<file path="config.mk">
export PLATFORM = asap7
export DESIGN_NAME = an_decode_sched
export DESIGN_NICKNAME = d
export VERILOG_FILES = /design/src/rtl/an_pkg.sv /design/src/rtl/barrett_n13.sv /design/src/rtl/an_decode_sched.sv
export SDC_FILE = /design/constraint.sdc
export NUM_CORES = 1
export LEC_CHECK = 0
export BUFFER_PORTS_ARGS = -buffer_cell BUFx2_ASAP7_75t_R
export CAP_MARGIN = 30
export CORE_MARGIN = 0.5
export CORE_UTILIZATION = 31
export CORNER = BC
export CTS_BUF_LIST = BUFx4_ASAP7_75t_R BUFx8_ASAP7_75t_R BUFx16f_ASAP7_75t_R
export DETAILED_ROUTE_END_ITERATION = 7
export HOLD_SLACK_MARGIN = 5.0
export PLACE_DENSITY_LB_ADDON = 0.3
export SLEW_MARGIN = 20
export SYNTH_ARGS = -nofsm -noshare
export SYNTH_HDL_FRONTEND = slang
export SYNTH_SLANG_ARGS = --single-unit
</file>
<file path="constraint.sdc">
# times in ps, capacitances in fF
create_clock -name clk -period 530 [get_ports clk]
set_input_delay 53 -clock clk [delete_from_list [all_inputs] [get_ports clk]]
set_output_delay 53 -clock clk [all_outputs]
set_load 2 [all_outputs]
</file>
<file path="src/rtl/an_pkg.sv">
// rtl/an_pkg.sv - shared constants and result type for the A=13 AN-code decode path
package an_pkg;

   localparam int AN_A    = 13;
   localparam int AN_CW_W = 6;
   localparam int AN_Q_W  = 3;
   localparam int AN_R_W  = 4;

   // One decoded codeword: quotient is the data, residue nonzero flags corruption
   typedef struct packed {
      logic [AN_Q_W-1:0] q;
      logic [AN_R_W-1:0] r;
      logic              error;
   } an_result_t;

endpackage

</file>
<file path="src/rtl/barrett_n13.sv">
// rtl/barrett_n13.sv - combinational Barrett divide-by-13 for 6-bit AN codewords
module barrett_n13
   import an_pkg::*;
(
   input  logic [AN_CW_W-1:0] codeword,
   output logic [AN_Q_W-1:0]  q,
   output logic [AN_R_W-1:0]  r,
   output logic               error,
   output logic [AN_Q_W-1:0]  dbg_q_est,
   output logic               dbg_corr
);

   // floor(2^8 / 13): the estimate is low by at most one over the 6-bit range
   localparam logic [10:0] BM = 11'((1 << 8) / AN_A);

   logic [10:0] prod;
   logic [5:0]  qa;
   logic [5:0]  r_est;
   logic [5:0]  r_fix;
   logic [2:0]  q_est;
   logic        corr;
   logic        unused_bits;

   // Estimate quotient by reciprocal multiply, then one conditional correction step
   always_comb begin
      prod  = {5'd0, codeword} * BM;
      q_est = prod[10:8];
      qa    = {3'd0, q_est} * 6'(AN_A);
      r_est = codeword - qa;
      corr  = (r_est >= 6'(AN_A));
      r_fix = corr ? (r_est - 6'(AN_A)) : r_est;
      q     = corr ? (q_est + 3'd1) : q_est;
      r     = r_fix[3:0];
      error = (r_fix[3:0] != 4'd0);
   end

   assign dbg_q_est   = q_est;
   assign dbg_corr    = corr;
   assign unused_bits = ^{prod[7:0], r_fix[5:4]};

endmodule

</file>
<file path="src/rtl/an_decode_sched.sv">
// rtl/an_decode_sched.sv - two-requester round-robin front end for one barrett_n13 decoder (optional error counter: AN_SCHED_ERR_CNT_EN)
module an_decode_sched
   import an_pkg::*;
#(
   parameter int A     = AN_A,
   parameter int CW_W  = AN_CW_W,
   parameter int Q_W   = AN_Q_W,
   parameter int R_W   = AN_R_W,
   parameter int CNT_W = 8
)(
   input  logic             clk,
   input  logic             rst_n,
   input  logic             req0_valid,
   input  logic [CW_W-1:0]  req0_word,
   output logic             req0_ready,
   input  logic             req1_valid,
   input  logic [CW_W-1:0]  req1_word,
   output logic             req1_ready,
   output logic             out_valid,
   input  logic             out_ready,
   output logic             out_src,
   output logic [Q_W-1:0]   out_q,
   output logic [R_W-1:0]   out_r,
   output logic             out_error,
   input  logic             clr_cnt,
   output logic [CNT_W-1:0] err_cnt
);

   // The decoder is hard-wired for A=13 and its widths
   if (A != AN_A || CW_W != AN_CW_W || Q_W != AN_Q_W || R_W != AN_R_W) begin : g_param_check
      $error("an_decode_sched: A/width parameters must match barrett_n13");
   end

   logic            s1_valid_q, s1_valid_d;
   logic [CW_W-1:0] s1_word_q, s1_word_d;
   logic            s1_src_q, s1_src_d;
   logic            out_valid_q, out_valid_d;
   logic            out_src_q, out_src_d;
   an_result_t      res_q, res_d;
   logic            rr_ptr_q, rr_ptr_d;
   an_result_t      dec;
   logic            advance, grant0, grant1, accept;
   logic [Q_W-1:0]  unused_q_est;
   logic            unused_corr;

   barrett_n13 u_barrett (
      .codeword  (s1_word_q),
      .q         (dec.q),
      .r         (dec.r),
      .error     (dec.error),
      .dbg_q_est (unused_q_est),
      .dbg_corr  (unused_corr)
   );

   // Arbitrate, then move S1->S2 and accept a new word whenever the output is free
   always_comb begin
      advance     = !out_valid_q || out_ready;
      grant1      = req1_valid && (!req0_valid || rr_ptr_q);
      grant0      = req0_valid && !grant1;
      accept      = (req0_valid || req1_valid) && advance;
      s1_valid_d  = s1_valid_q;
      s1_word_d   = s1_word_q;
      s1_src_d    = s1_src_q;
      out_valid_d = out_valid_q;
      out_src_d   = out_src_q;
      res_d       = res_q;
      rr_ptr_d    = rr_ptr_q;
      if (advance) begin
         s1_valid_d  = accept;
         s1_word_d   = grant1 ? req1_word : req0_word;
         s1_src_d    = grant1;
         out_valid_d = s1_valid_q;
         out_src_d   = s1_src_q;
         res_d       = dec;
      end
      // The loser of this grant gets priority next time
      if (accept) begin
         rr_ptr_d = !grant1;
      end
   end

   // Pipeline and arbiter state; reset drops anything in flight
   always_ff @(posedge clk or negedge rst_n) begin
      if (!rst_n) begin
         s1_valid_q  <= 1'b0;
         s1_word_q   <= '0;
         s1_src_q    <= 1'b0;
         out_valid_q <= 1'b0;
         out_src_q   <= 1'b0;
         res_q       <= '0;
         rr_ptr_q    <= 1'b0;
      end else begin
         s1_valid_q  <= s1_valid_d;
         s1_word_q   <= s1_word_d;
         s1_src_q    <= s1_src_d;
         out_valid_q <= out_valid_d;
         out_src_q   <= out_src_d;
         res_q       <= res_d;
         rr_ptr_q    <= rr_ptr_d;
      end
   end

   // Readies are forced low while reset is held
   assign req0_ready = grant0 && advance && rst_n;
   assign req1_ready = grant1 && advance && rst_n;
   assign out_valid  = out_valid_q;
   assign out_src    = out_src_q;
   assign out_q      = res_q.q;
   assign out_r      = res_q.r;
   assign out_error  = res_q.error;

`ifdef AN_SCHED_ERR_CNT_EN
   logic [CNT_W-1:0] err_cnt_q, err_cnt_d;

   // Count delivered bad codewords, saturating; clear wins over increment
   always_comb begin
      err_cnt_d = err_cnt_q;
      if (clr_cnt) begin
         err_cnt_d = '0;
      end else if (out_valid_q && out_ready && res_q.error && (err_cnt_q != {CNT_W{1'b1}})) begin
         err_cnt_d = err_cnt_q + {{(CNT_W-1){1'b0}}, 1'b1};
      end
   end

   // Error counter register
   always_ff @(posedge clk or negedge rst_n) begin
      if (!rst_n) begin
         err_cnt_q <= '0;
      end else begin
         err_cnt_q <= err_cnt_d;
      end
   end

   assign err_cnt = err_cnt_q;
`else
   logic unused_clr_cnt;
   assign unused_clr_cnt = clr_cnt;
   assign err_cnt        = '0;
`endif

endmodule

</file>
* Word level (Yosys, flattened, before mapping) *
Cells that the tools add are included.
W data, S select, Z words.

word-level totals
  logic and storage cells = 32
  output and inout port bits = 20
  flip-flop bits (word level) = 19

operators by class
  order comparisons = 1
  multiply operators = 2
  add/sub/neg operators = 3
  mux-type cells = 3
  reductions and logical operators = 14

operators by type and width
  operator                number
  $mul A6 B5 Y11 const B  1
  $logic_and A1 B1 Y1     7
  $ge A6 B4 Y1 const B    1
  $mul A3 B4 Y6 const B   1
  $mux W6                 1
  $sub A6 B6 Y6           1
  $mux W4                 1
  $reduce_bool A4 Y1      1
  $sub A4 B4 Y4 const B   1
  $add A3 B1 Y3 const B   1
  $logic_not A1 Y1        3
  $logic_or A1 B1 Y1      3
  $mux W3                 1

* Longest topological paths before layout *
Gate-level depths: netlist (run 1).

  depth after elaboration = 7
  gate-level depth with buffers = 17
  gate-level depth less buffers = 14

* Modules after synthesis *
A second synthesis (run 1) with hierarchy kept.

unflattened totals
  cells, all modules = 247
  area, all modules = 30.254 um2

by module, submodules not included
  module           cells each  instances  area an instance (um2)
  barrett_n13      138         1          15.265
  an_decode_sched  109         1          14.988

* Worst setup path before layout (run 1) *
No wires, ideal clock.

  kind = register to register
  start = register s1_word_q[3]
  end = register res_q (netlist bit out_q[0])
  setup slack = 105.3 ps
  path buffers = 2
  period minus slack after synthesis = 424.7 ps
  library setup time = 14.8 ps
  stages on the path, launching flop included = 17
  data required time = 515.2 ps
  arrival time = 409.9 ps
  cells stage by stage = DFFASRHQNx1 > BUFx2 > OR2x2 > FAx1 > AND3x1 > AO221x1 > OR4x1 > AND3x2 > BUFx6f > NOR2x1 > AO21x1 > FAx1 > XOR2x2 > XNOR2x2 > NAND2x2 > OR4x1 > AND3x2

between the ends
  word-level cells in the longest chain between the ends = 5
  elaborated cells between the ends (all ways) = 6

ends and longest elaborated chain
  element                 RTL line               text
  start, declared         an_decode_sched.sv:35  logic [CW_W-1:0] s1_word_q, s1_word_d;
  start signal, assigned  an_decode_sched.sv:94  s1_word_q <= s1_word_d;
  $mul A6 B5 Y11          barrett_n13.sv:26      prod = {5'd0, codeword} * BM;
  $mul A3 B4 Y6           barrett_n13.sv:28      qa = {3'd0, q_est} * 6'(AN_A);
  $sub A6 B6 Y6           barrett_n13.sv:29      r_est = codeword - qa;
  $ge A6 B4 Y1            barrett_n13.sv:30      corr = (r_est >= 6'(AN_A));
  $mux W3 *               barrett_n13.sv:32      q = corr ? (q_est + 3'd1) : q_est;
  end signal, assigned    an_decode_sched.sv:98  res_q <= res_d;
  end, declared           an_decode_sched.sv:39  an_result_t res_q, res_d;

Mark *: on every way between the ends. The rest lies on a longest branch, timed or not.
A chain may end at the register's enable or synchronous reset.

* Final worst setup path (run 1) *
  start = register s1_word_q[1]
  end = register res_q (netlist bit out_q[0])

Same word-level chain as after synthesis.

==> run summary, run 1 <==
Outcome: completed
Global-route wire length before repair: 734 um
GP Congestion: 0.5124
CTS tree: done
# setup viols final: 0
Pwr Density: 14,810 nW/um^2
Async set-reset flop share out of synthesis: 100.0%
Worst-path maximum fanout: 9
Drt first-iter violations: 14
WP data required: 557 ps
Reg2reg start: s1_word_q[1]$_DFFE_PN0P_
Antenna viol nets, final: 0
Post-Route WL: 424 um
Initial Util: 31.77%
Clock Sink Count: 19
DRC viols: 0
Via count: 1,788
Nets@finish: 267
Synthesized instance count: 206
Vias per cell: 5.731
Hold Slack: 17.49 ps
Synth-to-Final Area Change: 15.65%
Sum Neg Setup Slack: 0 ps
Die footprint: 101.5 um^2
Final Max Tran Viols: 0
Pin count of the biggest net entering global routing: 27
I/O Buffers: 28
Worst skew pair latency: 39 ps
Top-count cell post-synth: INVx1
Drt pass-1 iters: 2
Primary FF master, synth: DFFASRHQNx1
Crit path launch type: flip-flop
Die H: 10.07 um
Worst path arrival time: 499 ps
# hold bufs at CTS: 0
Setup repair after global routing missed its margin: false
Final Skew: 1.653 ps
YS warnings: 1
Total Routing Usage GR: 5.520%
Post-cts sizing count: 0
Netlist Area Pre-Place: 25.53 um^2
Clock-pin slew on the worst setup and hold paths: 18 ps
I/O pins: 38
Post-DP HPWL: 329.4 um
Total CTS buffers: 3
Yosys reg bits: 19
WS Path Type: reg -> reg
Share of the synthesized area in the top cell type: 28.21%
Yosys top cell by area: DFFASRHQNx1
Final hold violation count: 0
Num rows: 33
Core area: 80.35 um^2
Horiz. Die Dim: 10.07 um
Clock root cell: BUFx4
Vias in the first global route: 1,715
Period utilization: 89.03%
Worst Max-Slew Pin Slew: 99.25 ps
Maximum clock rate: 2119 MHz
Launch point of the worst path: s1_word_q[1]$_DFFE_PN0P_
Share of cells above drive strength 1: 35.77%
Inserted Diodes: 0
CP Capture Type: flip-flop
Overflow after GRT: 0
Post-CTS Setup Bufs: 0
Static Leakage: 15.84 nW
Period minus WS final: 471.9 ps
Wire length per cell: 1.359 um
Largest cells by area after synthesis: DFFASRHQNx1 28%, AO21x1 7.2%, AND2x2 5.5%
Worst relative slew slack: 68.98%
Type of the most critical hold path: in -> async
MaxCap Viol Count: 0
Top post-synthesis cells by count: 22 x INVx1, 21 x AO21x1, 19 x DFFASRHQNx1
Register area share after synthesis: 28.21%
Max IR drop VDD: 2161 uV
Clk buf depth: 2
Synth cell types: 39
H-tree depth: 1
Syn Area/Cell: 0.1239 um^2
==> logic make-up after synthesis <==
group / Yosys count / share of synthesized area, %
adders and majority gates: 5 / 3.141
buffers and inverters: 42 / 10.39
AOI/OAI and AO/OA: 50 / 21.53
xor gates and xnor gates: 11 / 7.139
other: 2 / 0.3427
and+or+nand+nor: 77 / 29.24
DFF: 19 / 28.21
==> stage by stage <==
stage | cell area (um^2) | power, mW | setup slack (ps) | cells | utilization [%]
after global routing | 29.52 | 0.4549 | 42.08 | 312 | 36.74
after CTS | 29.52 | 0.4392 | 59.53 | 312 | 36.74
final | 29.52 | 0.4373 | 58.12 | 312 | 36.74
after floorplan | 26.62 | 0.3910 | 105.3 | 231 | -
after detailed placement | 29.13 | 0.4057 | 62.70 | 308 | 36.25
after global placement | 29.13 | 0.4040 | 65.10 | 308 | 36.25
==> worst max-delay path: stages, from the launching register on <==
cell         delay [ps]
DFFASRHQNx1          65
XNOR2x2              34
FAx1                 79
AND3x1               25
AO221x1              31
OR4x1                28
AND3x2               24
AO21x1               23
FAx1                 25
XOR2x2               33
XNOR2x2              32
NAND2x2              20
OR4x1                17
AND3x2               19
==> sequential cells by signal, summed over array words and instances, names as in the netlist <==
register / count
out_error: 1
out_q: 3
out_r: 4
out_src: 1
out_valid: 1
rr_ptr_q: 1
s1_src_q: 1
s1_valid_q: 1
s1_word_q: 6
==> cell type report <==
cell class | instances | area [um^2]
fillers | 435 | 50.83
inverters | 23 | 1.021
repair buffers | 30 | 2.216
well taps | 66 | 1.925
flip-flops and latches | 19 | 7.203
clock buffers | 3 | 0.3062
tie cells | 27 | 1.181
multi-input cells | 143 | 15.59
clock inverters | 1 | 0.08748
==> placed cells by master (no fill, tap or decap) <==
master,netlist,layout
NOR2x1,11,11
OA21x2,7,7
XNOR2x1,4,4
NAND2x2,2,2
AND4x1,5,5
AOI221x1,1,1
OR4x1,5,5
AND3x1,8,8
NOR3x1,2,2
AND2x2,16,16
AO21x2,2,2
MAJx2,3,3
XNOR2x2,3,3
NAND3x1,2,2
INVx4,0,1
XOR2x2,4,4
OR3x1,8,8
BUFx2,14,28
AO32x1,2,2
INVx2,1,1
OAI22x1,1,1
AO21x1,21,21
OR5x1,1,1
OAI21x1,2,2
TIELOx1,1,8
BUFx3,2,2
BUFx4,0,3
AO221x1,4,4
NAND2x1,8,8
DFFASRHQNx1,19,19
OA211x2,6,6
AOI21x1,2,2
AND3x2,2,2
INVx1,22,22
OR2x2,5,5
AND2x4,2,2
TIEHIx1,1,19
AOI211x1,1,1
AO31x2,1,1
FAx1,2,2
==> per-layer routing <==
layer,GRT usage [%],routed length [um],vias to the layer above
M1,-,-,737
M2,12.80,180,963
M3,11.08,209,70
M4,1.707,23,18
M5,1.181,10,0
M6,0,0,0
M7,0,0,-
==> report_power, final <==
group / switching [mW] / internal [mW]
Sequential: 0.0133 / 0.0738
Clock: 0.0191 / 0.0148
Combinational: 0.168 / 0.148
==> final timing paths <==
kind / to / slack, ps / depth (start not counted)
max: out_q[0]$_DFFE_PN0P_ / 58 / 13
max reg2reg: out_q[0]$_DFFE_PN0P_ / 58 / 13
min reg2reg: out_valid$_DFFE_PN0P_ / 37 / 1
min: out_q[2]$_DFFE_PN0P_ / 17 / 1
min in group clk: rr_ptr_q$_DFFE_PN0P_ / 36 / 3
max in group asynchronous: s1_word_q[1]$_DFFE_PN0P_ / 493 / 1
(Power assumes the default switching activity.)
==> inputs of run 2 (changes only) <==
- CORE_ASPECT_RATIO: default -> 1.5
==> run summary, run 2 (synthesis gave the netlist of run 1 again) <==
Reg2Reg Depth: 13 (unchanged)
Worst Max-Slew Pin Slew: 97.39 ps (was 99.25 ps)
Post-DP HPWL: 365.7 um (was 329.4 um)
Dpl cells: 324 (was 308)
Overflow after GRT: 0 (unchanged)
Max IR drop VDD: 2827 uV (was 2161 uV)
Vias per cell: 5.659 (was 5.731)
Reg2reg start: s1_word_q[1]$_DFFE_PN0P_ (unchanged)
# fillers: 444 (was 435)
WS Path Type: reg -> reg (unchanged)
Final core occ: 36.89% (was 36.74%)
Worst skew pair latency: 40 ps (was 39 ps)
Share of cells above drive strength 1: 35.77% (unchanged)
WP data required: 558 ps (was 557 ps)
Nets@finish: 267 (unchanged)
Drt pass-1 iters: 2 (unchanged)
Launch point of the worst path: s1_word_q[1]$_DFFE_PN0P_ (unchanged)
Pwr Density: 14,650 nW/um^2 (was 14,810 nW/um^2)
Gate power share: 72.1% (was 72.3%)
DRC viols: 0 (unchanged)
Critical Path, Cell by Cell: XNOR2x2 -> FAx1 -> AND3x1 -> AO221x1 -> OR4x1 -> AND3x2 -> AO21x1 -> FAx1 -> XOR2x2 -> XNOR2x2 -> NAND2x2 -> OA211x2 -> AO21x2 (was XNOR2x2 -> FAx1 -> AND3x1 -> AO221x1 -> OR4x1 -> AND3x2 -> AO21x1 -> FAx1 -> XOR2x2 -> XNOR2x2 -> NAND2x2 -> OR4x1 -> AND3x2)
Setup ws final: 58.84 ps (was 58.12 ps)
# setup viols final: 0 (unchanged)
PnR Total Power: 0.4393 mW (was 0.4373 mW)
Max FFs per register: 6 (unchanged)
Inserted Diodes: 0 (unchanged)
Period utilization: 88.90% (was 89.03%)
Die H: 12.11 um (was 10.07 um)
Reg2reg setup slack: 59 ps (was 58 ps)
Num rows: 41 (was 33)
CP Capture Type: flip-flop (unchanged)
Final Max Tran Viols: 0 (unchanged)
Final Skew: 2.629 ps (was 1.653 ps)
Die footprint: 101.9 um^2 (was 101.5 um^2)
Register with the most flip-flops: s1_word_q (unchanged)
Setup repair after global routing missed its margin: false (unchanged)
CTS tree: done (unchanged)
Horiz. Die Dim: 8.409 um (was 10.07 um)
Wire length per cell: 1.405 um (was 1.359 um)
Worst path arrival time: 500 ps (was 499 ps)
Total CTS buffers: 3 (unchanged)
Drt first-iter violations: 19 (was 14)
Sum Neg Setup Slack: 0 ps (unchanged)
Worst relative slew slack: 69.56% (was 68.98%)
Pin count of the biggest net entering global routing: 27 (unchanged)
Final Instance Area: 29.99 um^2 (was 29.52 um^2)
Clock Sink Count: 19 (unchanged)
Core area: 81.30 um^2 (was 80.35 um^2)
I/O pins: 38 (unchanged)
Power share of the clock group: 7.9% (was 7.8%)
Hold Slack: 18.43 ps (was 17.49 ps)
Outcome: completed (unchanged)
Critical Path Sink: out_r[2]$_DFFE_PN0P_ (was out_q[0]$_DFFE_PN0P_)
RR Endpoint: out_r[2]$_DFFE_PN0P_ (was out_q[0]$_DFFE_PN0P_)
MaxCap Viol Count: 0 (unchanged)
Period minus WS final: 471.2 ps (was 471.9 ps)
Antenna viol nets, final: 0 (unchanged)
Maximum clock rate: 2122 MHz (was 2119 MHz)
H-tree depth: 1 (unchanged)
Most frequent cells in the layout: 28 x BUFx2, 22 x INVx1, 21 x AO21x1 (unchanged)
Sequential share of power: 20.0% (was 19.9%)
Initial Util: 31.40% (was 31.77%)
Worst-path maximum fanout: 9 (unchanged)
# hold bufs at CTS: 0 (unchanged)
Final Non-Filler Cells: 328 (was 312)
Type of the most critical hold path: in -> async (unchanged)
Synth-to-Final Area Change: 17.47% (was 15.65%)
Crit path launch type: flip-flop (unchanged)
Post-Route WL: 461 um (was 424 um)
Place WS: 59.96 ps (was 62.70 ps)
Via count: 1,856 (was 1,788)
Post-CTS Setup Bufs: 0 (unchanged)
Crit path largest cell delay: 78 ps (was 79 ps)
Static Leakage: 15.84 nW (unchanged)
Dpl cell area: 29.60 um^2 (was 29.13 um^2)
Switching part of the total power: 46.04% (was 45.79%)
CP max stage cell: FAx1 (unchanged)
Final hold violation count: 0 (unchanged)
GP Congestion: 0.5136 (was 0.5124)
Commonest non-fill, non-tap cell in the layout: BUFx2 (unchanged)
Pint: 0.2370 mW (about the same)
Vias in the first global route: 1,823 (was 1,715)
Total Routing Usage GR: 5.980% (was 5.520%)
Global-route wire length before repair: 776 um (was 734 um)
I/O Buffers: 28 (unchanged)
Clock-pin slew on the worst setup and hold paths: 19 ps (was 18 ps)
Clk buf depth: 2 (unchanged)
Clock root cell: BUFx4 (unchanged)
Post-cts sizing count: 0 (unchanged)
Psw: 0.2022 mW (was 0.2002 mW)
## run 2: cell counts in the layout (fill, tap and decap cells not counted)
Identical to the previous run, type by type.
## run 2: how the worst min path moves through the flow
stage                                      start               endpoint  slack (ps)  cells past startpoint
after floorplan           s1_valid_q$_DFFE_PN0P_  out_valid$_DFFE_PN0P_          36                      1
after global placement    s1_valid_q$_DFFE_PN0P_  out_valid$_DFFE_PN0P_          38                      1
after detailed placement  s1_valid_q$_DFFE_PN0P_  out_valid$_DFFE_PN0P_          38                      1
after CTS                                  rst_n   out_r[2]$_DFFE_PN0P_          20                      1
after global routing                       rst_n   out_r[2]$_DFFE_PN0P_          20                      1
final                                      rst_n   out_r[2]$_DFFE_PN0P_          18                      1
## run 2: layer usage
layer | share of wire, % | wire [um] | vias up | global-route usage (%)
M7 | 0 | 0 | - | 0
M6 | 0 | 0 | 0 | 0
M5 | 3.5 | 16 | 0 | 2.456
M4 | 3.3 | 15 | 21 | 0.8827
M3 | 56 | 260 | 67 | 13.42
M2 | 37 | 169 | 1031 | 12.01
M1 | - | - | 737 | -
## run 2: power groups by stage
stage | Combinational (mW) | Clock [mW] | Sequential [mW]
after detailed placement | 0.318 | 0 | 0.0894
final | 0.317 | 0.0346 | 0.0878
after CTS | 0.319 | 0.0357 | 0.0880
after global placement | 0.317 | 0 | 0.0893
after floorplan | 0.306 | 0 | 0.0849
after global routing | 0.333 | 0.0373 | 0.0889
## run 2: critical path: cells and delay by family (launching register included)
kind	cells	cell delay (ps)
AOI/OAI and AO/OA	4	90
DFF	1	65
adders and majority gates	2	104
xor gates and xnor gates	3	98
and+or+nand+nor	4	97
## run 2: area by class of cell
type,count,area [um^2],share of cell area (%)
Multi-Input combinational cell,143,15.59,51.97
Sequential cell,19,7.203,24.02
Clock buffer,3,0.3062,1.021
Inverter,23,1.021,3.403
Timing Repair Buffer,30,2.216,7.389
Tie cell,27,1.181,3.938
Clock inverter,1,0.08748,0.2917
Tap cell,82,2.391,7.973
==> inputs of run 3 (changes only) <==
- CORE_UTILIZATION: 31 -> 56
==> run summary, run 3 (synthesis gave the netlist of run 1 again) <==
Most frequent cells in the layout: 28 x BUFx2, 22 x INVx1, 21 x AO21x1 (unchanged)
Vias per cell: 6.013 (was 5.659)
Inserted Diodes: 0 (unchanged)
Wire length per cell: 1.288 um (was 1.405 um)
Antenna viol nets, final: 0 (unchanged)
H-tree depth: 1 (unchanged)
Pin count of the biggest net entering global routing: 27 (unchanged)
Clk buf depth: 2 (unchanged)
Final hold violation count: 0 (unchanged)
Worst relative slew slack: 68.97% (was 69.56%)
DR WL M4: 21 um (was 15 um)
Num rows: 30 (was 41)
MaxCap Viol Count: 0 (unchanged)
Pwr Density: 14,890 nW/um^2 (was 14,650 nW/um^2)
Setup repair after global routing missed its margin: false (unchanged)
DRC viols: 0 (unchanged)
WP data required: 557 ps (was 558 ps)
Post-cts sizing count: 0 (unchanged)
Reg area: 7.203 um^2 (unchanged)
Synth-to-Final Area Change: 14.96% (was 17.47%)
Nets@finish: 267 (unchanged)
Outcome: completed (unchanged)
Max IR drop VDD: 6152 uV (was 2827 uV)
Final Max Tran Viols: 0 (unchanged)
Via count: 1,840 (was 1,856)
Core area: 44.18 um^2 (was 81.30 um^2)
Register with the most flip-flops: s1_word_q (unchanged)
CP Capture Type: flip-flop (unchanged)
Wire length on M2: 141 um (was 169 um)
Post-CTS Setup Bufs: 0 (unchanged)
GP Congestion: 0.5285 (was 0.5136)
Worst skew pair latency: 40 ps (about the same)
Period minus WS final: 467.9 ps (was 471.2 ps)
CTS tree: done (unchanged)
Crit path launch type: flip-flop (unchanged)
# setup viols final: 0 (unchanged)
Dpl cell area: 28.96 um^2 (was 29.60 um^2)
# fillers: 252 (was 444)
Worst path arrival time: 495 ps (was 500 ps)
Drt first-iter violations: 16 (was 19)
Die footprint: 60.35 um^2 (was 101.9 um^2)
Reg2Reg Depth: 13 (unchanged)
Horiz. Die Dim: 6.512 um (was 8.409 um)
Area of the multi-input gates: 15.59 um^2 (unchanged)
Initial Util: 57.79% (was 31.40%)
Period utilization: 88.28% (was 88.90%)
Drt pass-1 iters: 2 (unchanged)
Worst Max-Slew Pin Slew: 99.30 ps (was 97.39 ps)
Final core occ: 66.44% (was 36.89%)
Die H: 9.268 um (was 12.11 um)
Clock Sink Count: 19 (unchanged)
Final Skew: 3.094 ps (was 2.629 ps)
Total CTS buffers: 3 (unchanged)
M3 WL post-DR: 215 um (was 260 um)
Global-route wire length before repair: 685 um (was 776 um)
I/O Buffers: 28 (unchanged)
Commonest non-fill, non-tap cell in the layout: BUFx2 (unchanged)
Static Leakage: 15.84 nW (unchanged)
Clock-pin slew on the worst setup and hold paths: 19 ps (about the same)
Vias in the first global route: 1,710 (was 1,823)
Post-DP HPWL: 318.6 um (was 365.7 um)
Maximum clock rate: 2137 MHz (was 2122 MHz)
Clock root cell: BUFx4 (unchanged)
WS Path Type: reg -> reg (unchanged)
Worst-path maximum fanout: 9 (unchanged)
Final Instance Area: 29.35 um^2 (was 29.99 um^2)
# hold bufs at CTS: 0 (unchanged)
Reg2reg start: s1_word_q[1]$_DFFE_PN0P_ (unchanged)
Total Routing Usage GR: 8.584% (was 5.980%)
Type of the most critical hold path: in -> async (unchanged)
Post-Route WL: 394 um (was 461 um)
Overflow after GRT: 0 (unchanged)
Share of cells above drive strength 1: 35.77% (unchanged)
Sum Neg Setup Slack: 0 ps (unchanged)
Launch point of the worst path: s1_word_q[1]$_DFFE_PN0P_ (unchanged)
I/O pins: 38 (unchanged)
Max FFs per register: 6 (unchanged)
## run 3: cell counts in the layout (fill, tap and decap cells not counted)
Identical to the previous run, type by type.
## run 3: final cells by class
class | count | share of cell area (%)
flip-flops and latches | 19 | 24.54
inverters | 23 | 3.477
clock buffers | 3 | 1.043
well taps | 60 | 5.961
tie cells | 27 | 4.024
repair buffers | 30 | 7.551
clock inverters | 1 | 0.2981
multi-input cells | 143 | 53.10
## run 3: metal layers
metal | up-vias | share of wire (%) | track usage [%]
M1 | 736 | - | -
M2 | 998 | 36 | 17.81
M3 | 84 | 55 | 18.57
M4 | 22 | 5.3 | 2.039
M5 | 0 | 3.6 | 3.159
M6 | 0 | 0 | 0
M7 | - | 0 | 0
## run 3: final timing paths
kind,slack [ps],endpoint
max in group asynchronous,496,s1_word_q[5]$_DFFE_PN0P_
setup reg to reg,62,out_q[0]$_DFFE_PN0P_
min in group clk,36,rr_ptr_q$_DFFE_PN0P_
hold / removal,19,out_valid$_DFFE_PN0P_
setup / recovery,62,out_q[0]$_DFFE_PN0P_
hold reg to reg,38,out_valid$_DFFE_PN0P_
## run 3: through the flow
step	total power, mW	hold WS, ps	instances	setup WS [ps]
floorplan	0.3910	36.03	231	105.3
global placement	0.4037	37.34	302	66.16
detailed placement	0.4041	37.29	302	63.45
CTS	0.4379	20.06	306	61.58
global route	0.4528	19.29	306	44.66
finish	0.4369	18.51	306	62.12
## run 3: critical path, cell delays in order, from the launching register on
cell	delay [ps]
DFFASRHQNx1	64
XNOR2x2	34
FAx1	78
AND3x1	25
AO221x1	30
OR4x1	28
AND3x2	24
AO21x1	23
FAx1	26
XOR2x2	33
XNOR2x2	32
NAND2x2	20
OR4x1	17
AND3x2	19
## run 3: where the power goes
| part | total, mW | internal [mW] | switching (mW) |
|---|---|---|---|
| registers | 0.0872 | 0.0738 | 0.0134 |
| logic | 0.316 | 0.148 | 0.167 |
| clock network | 0.0341 | 0.0148 | 0.0193 |
| total | 0.437 | 0.237 | 0.200 |
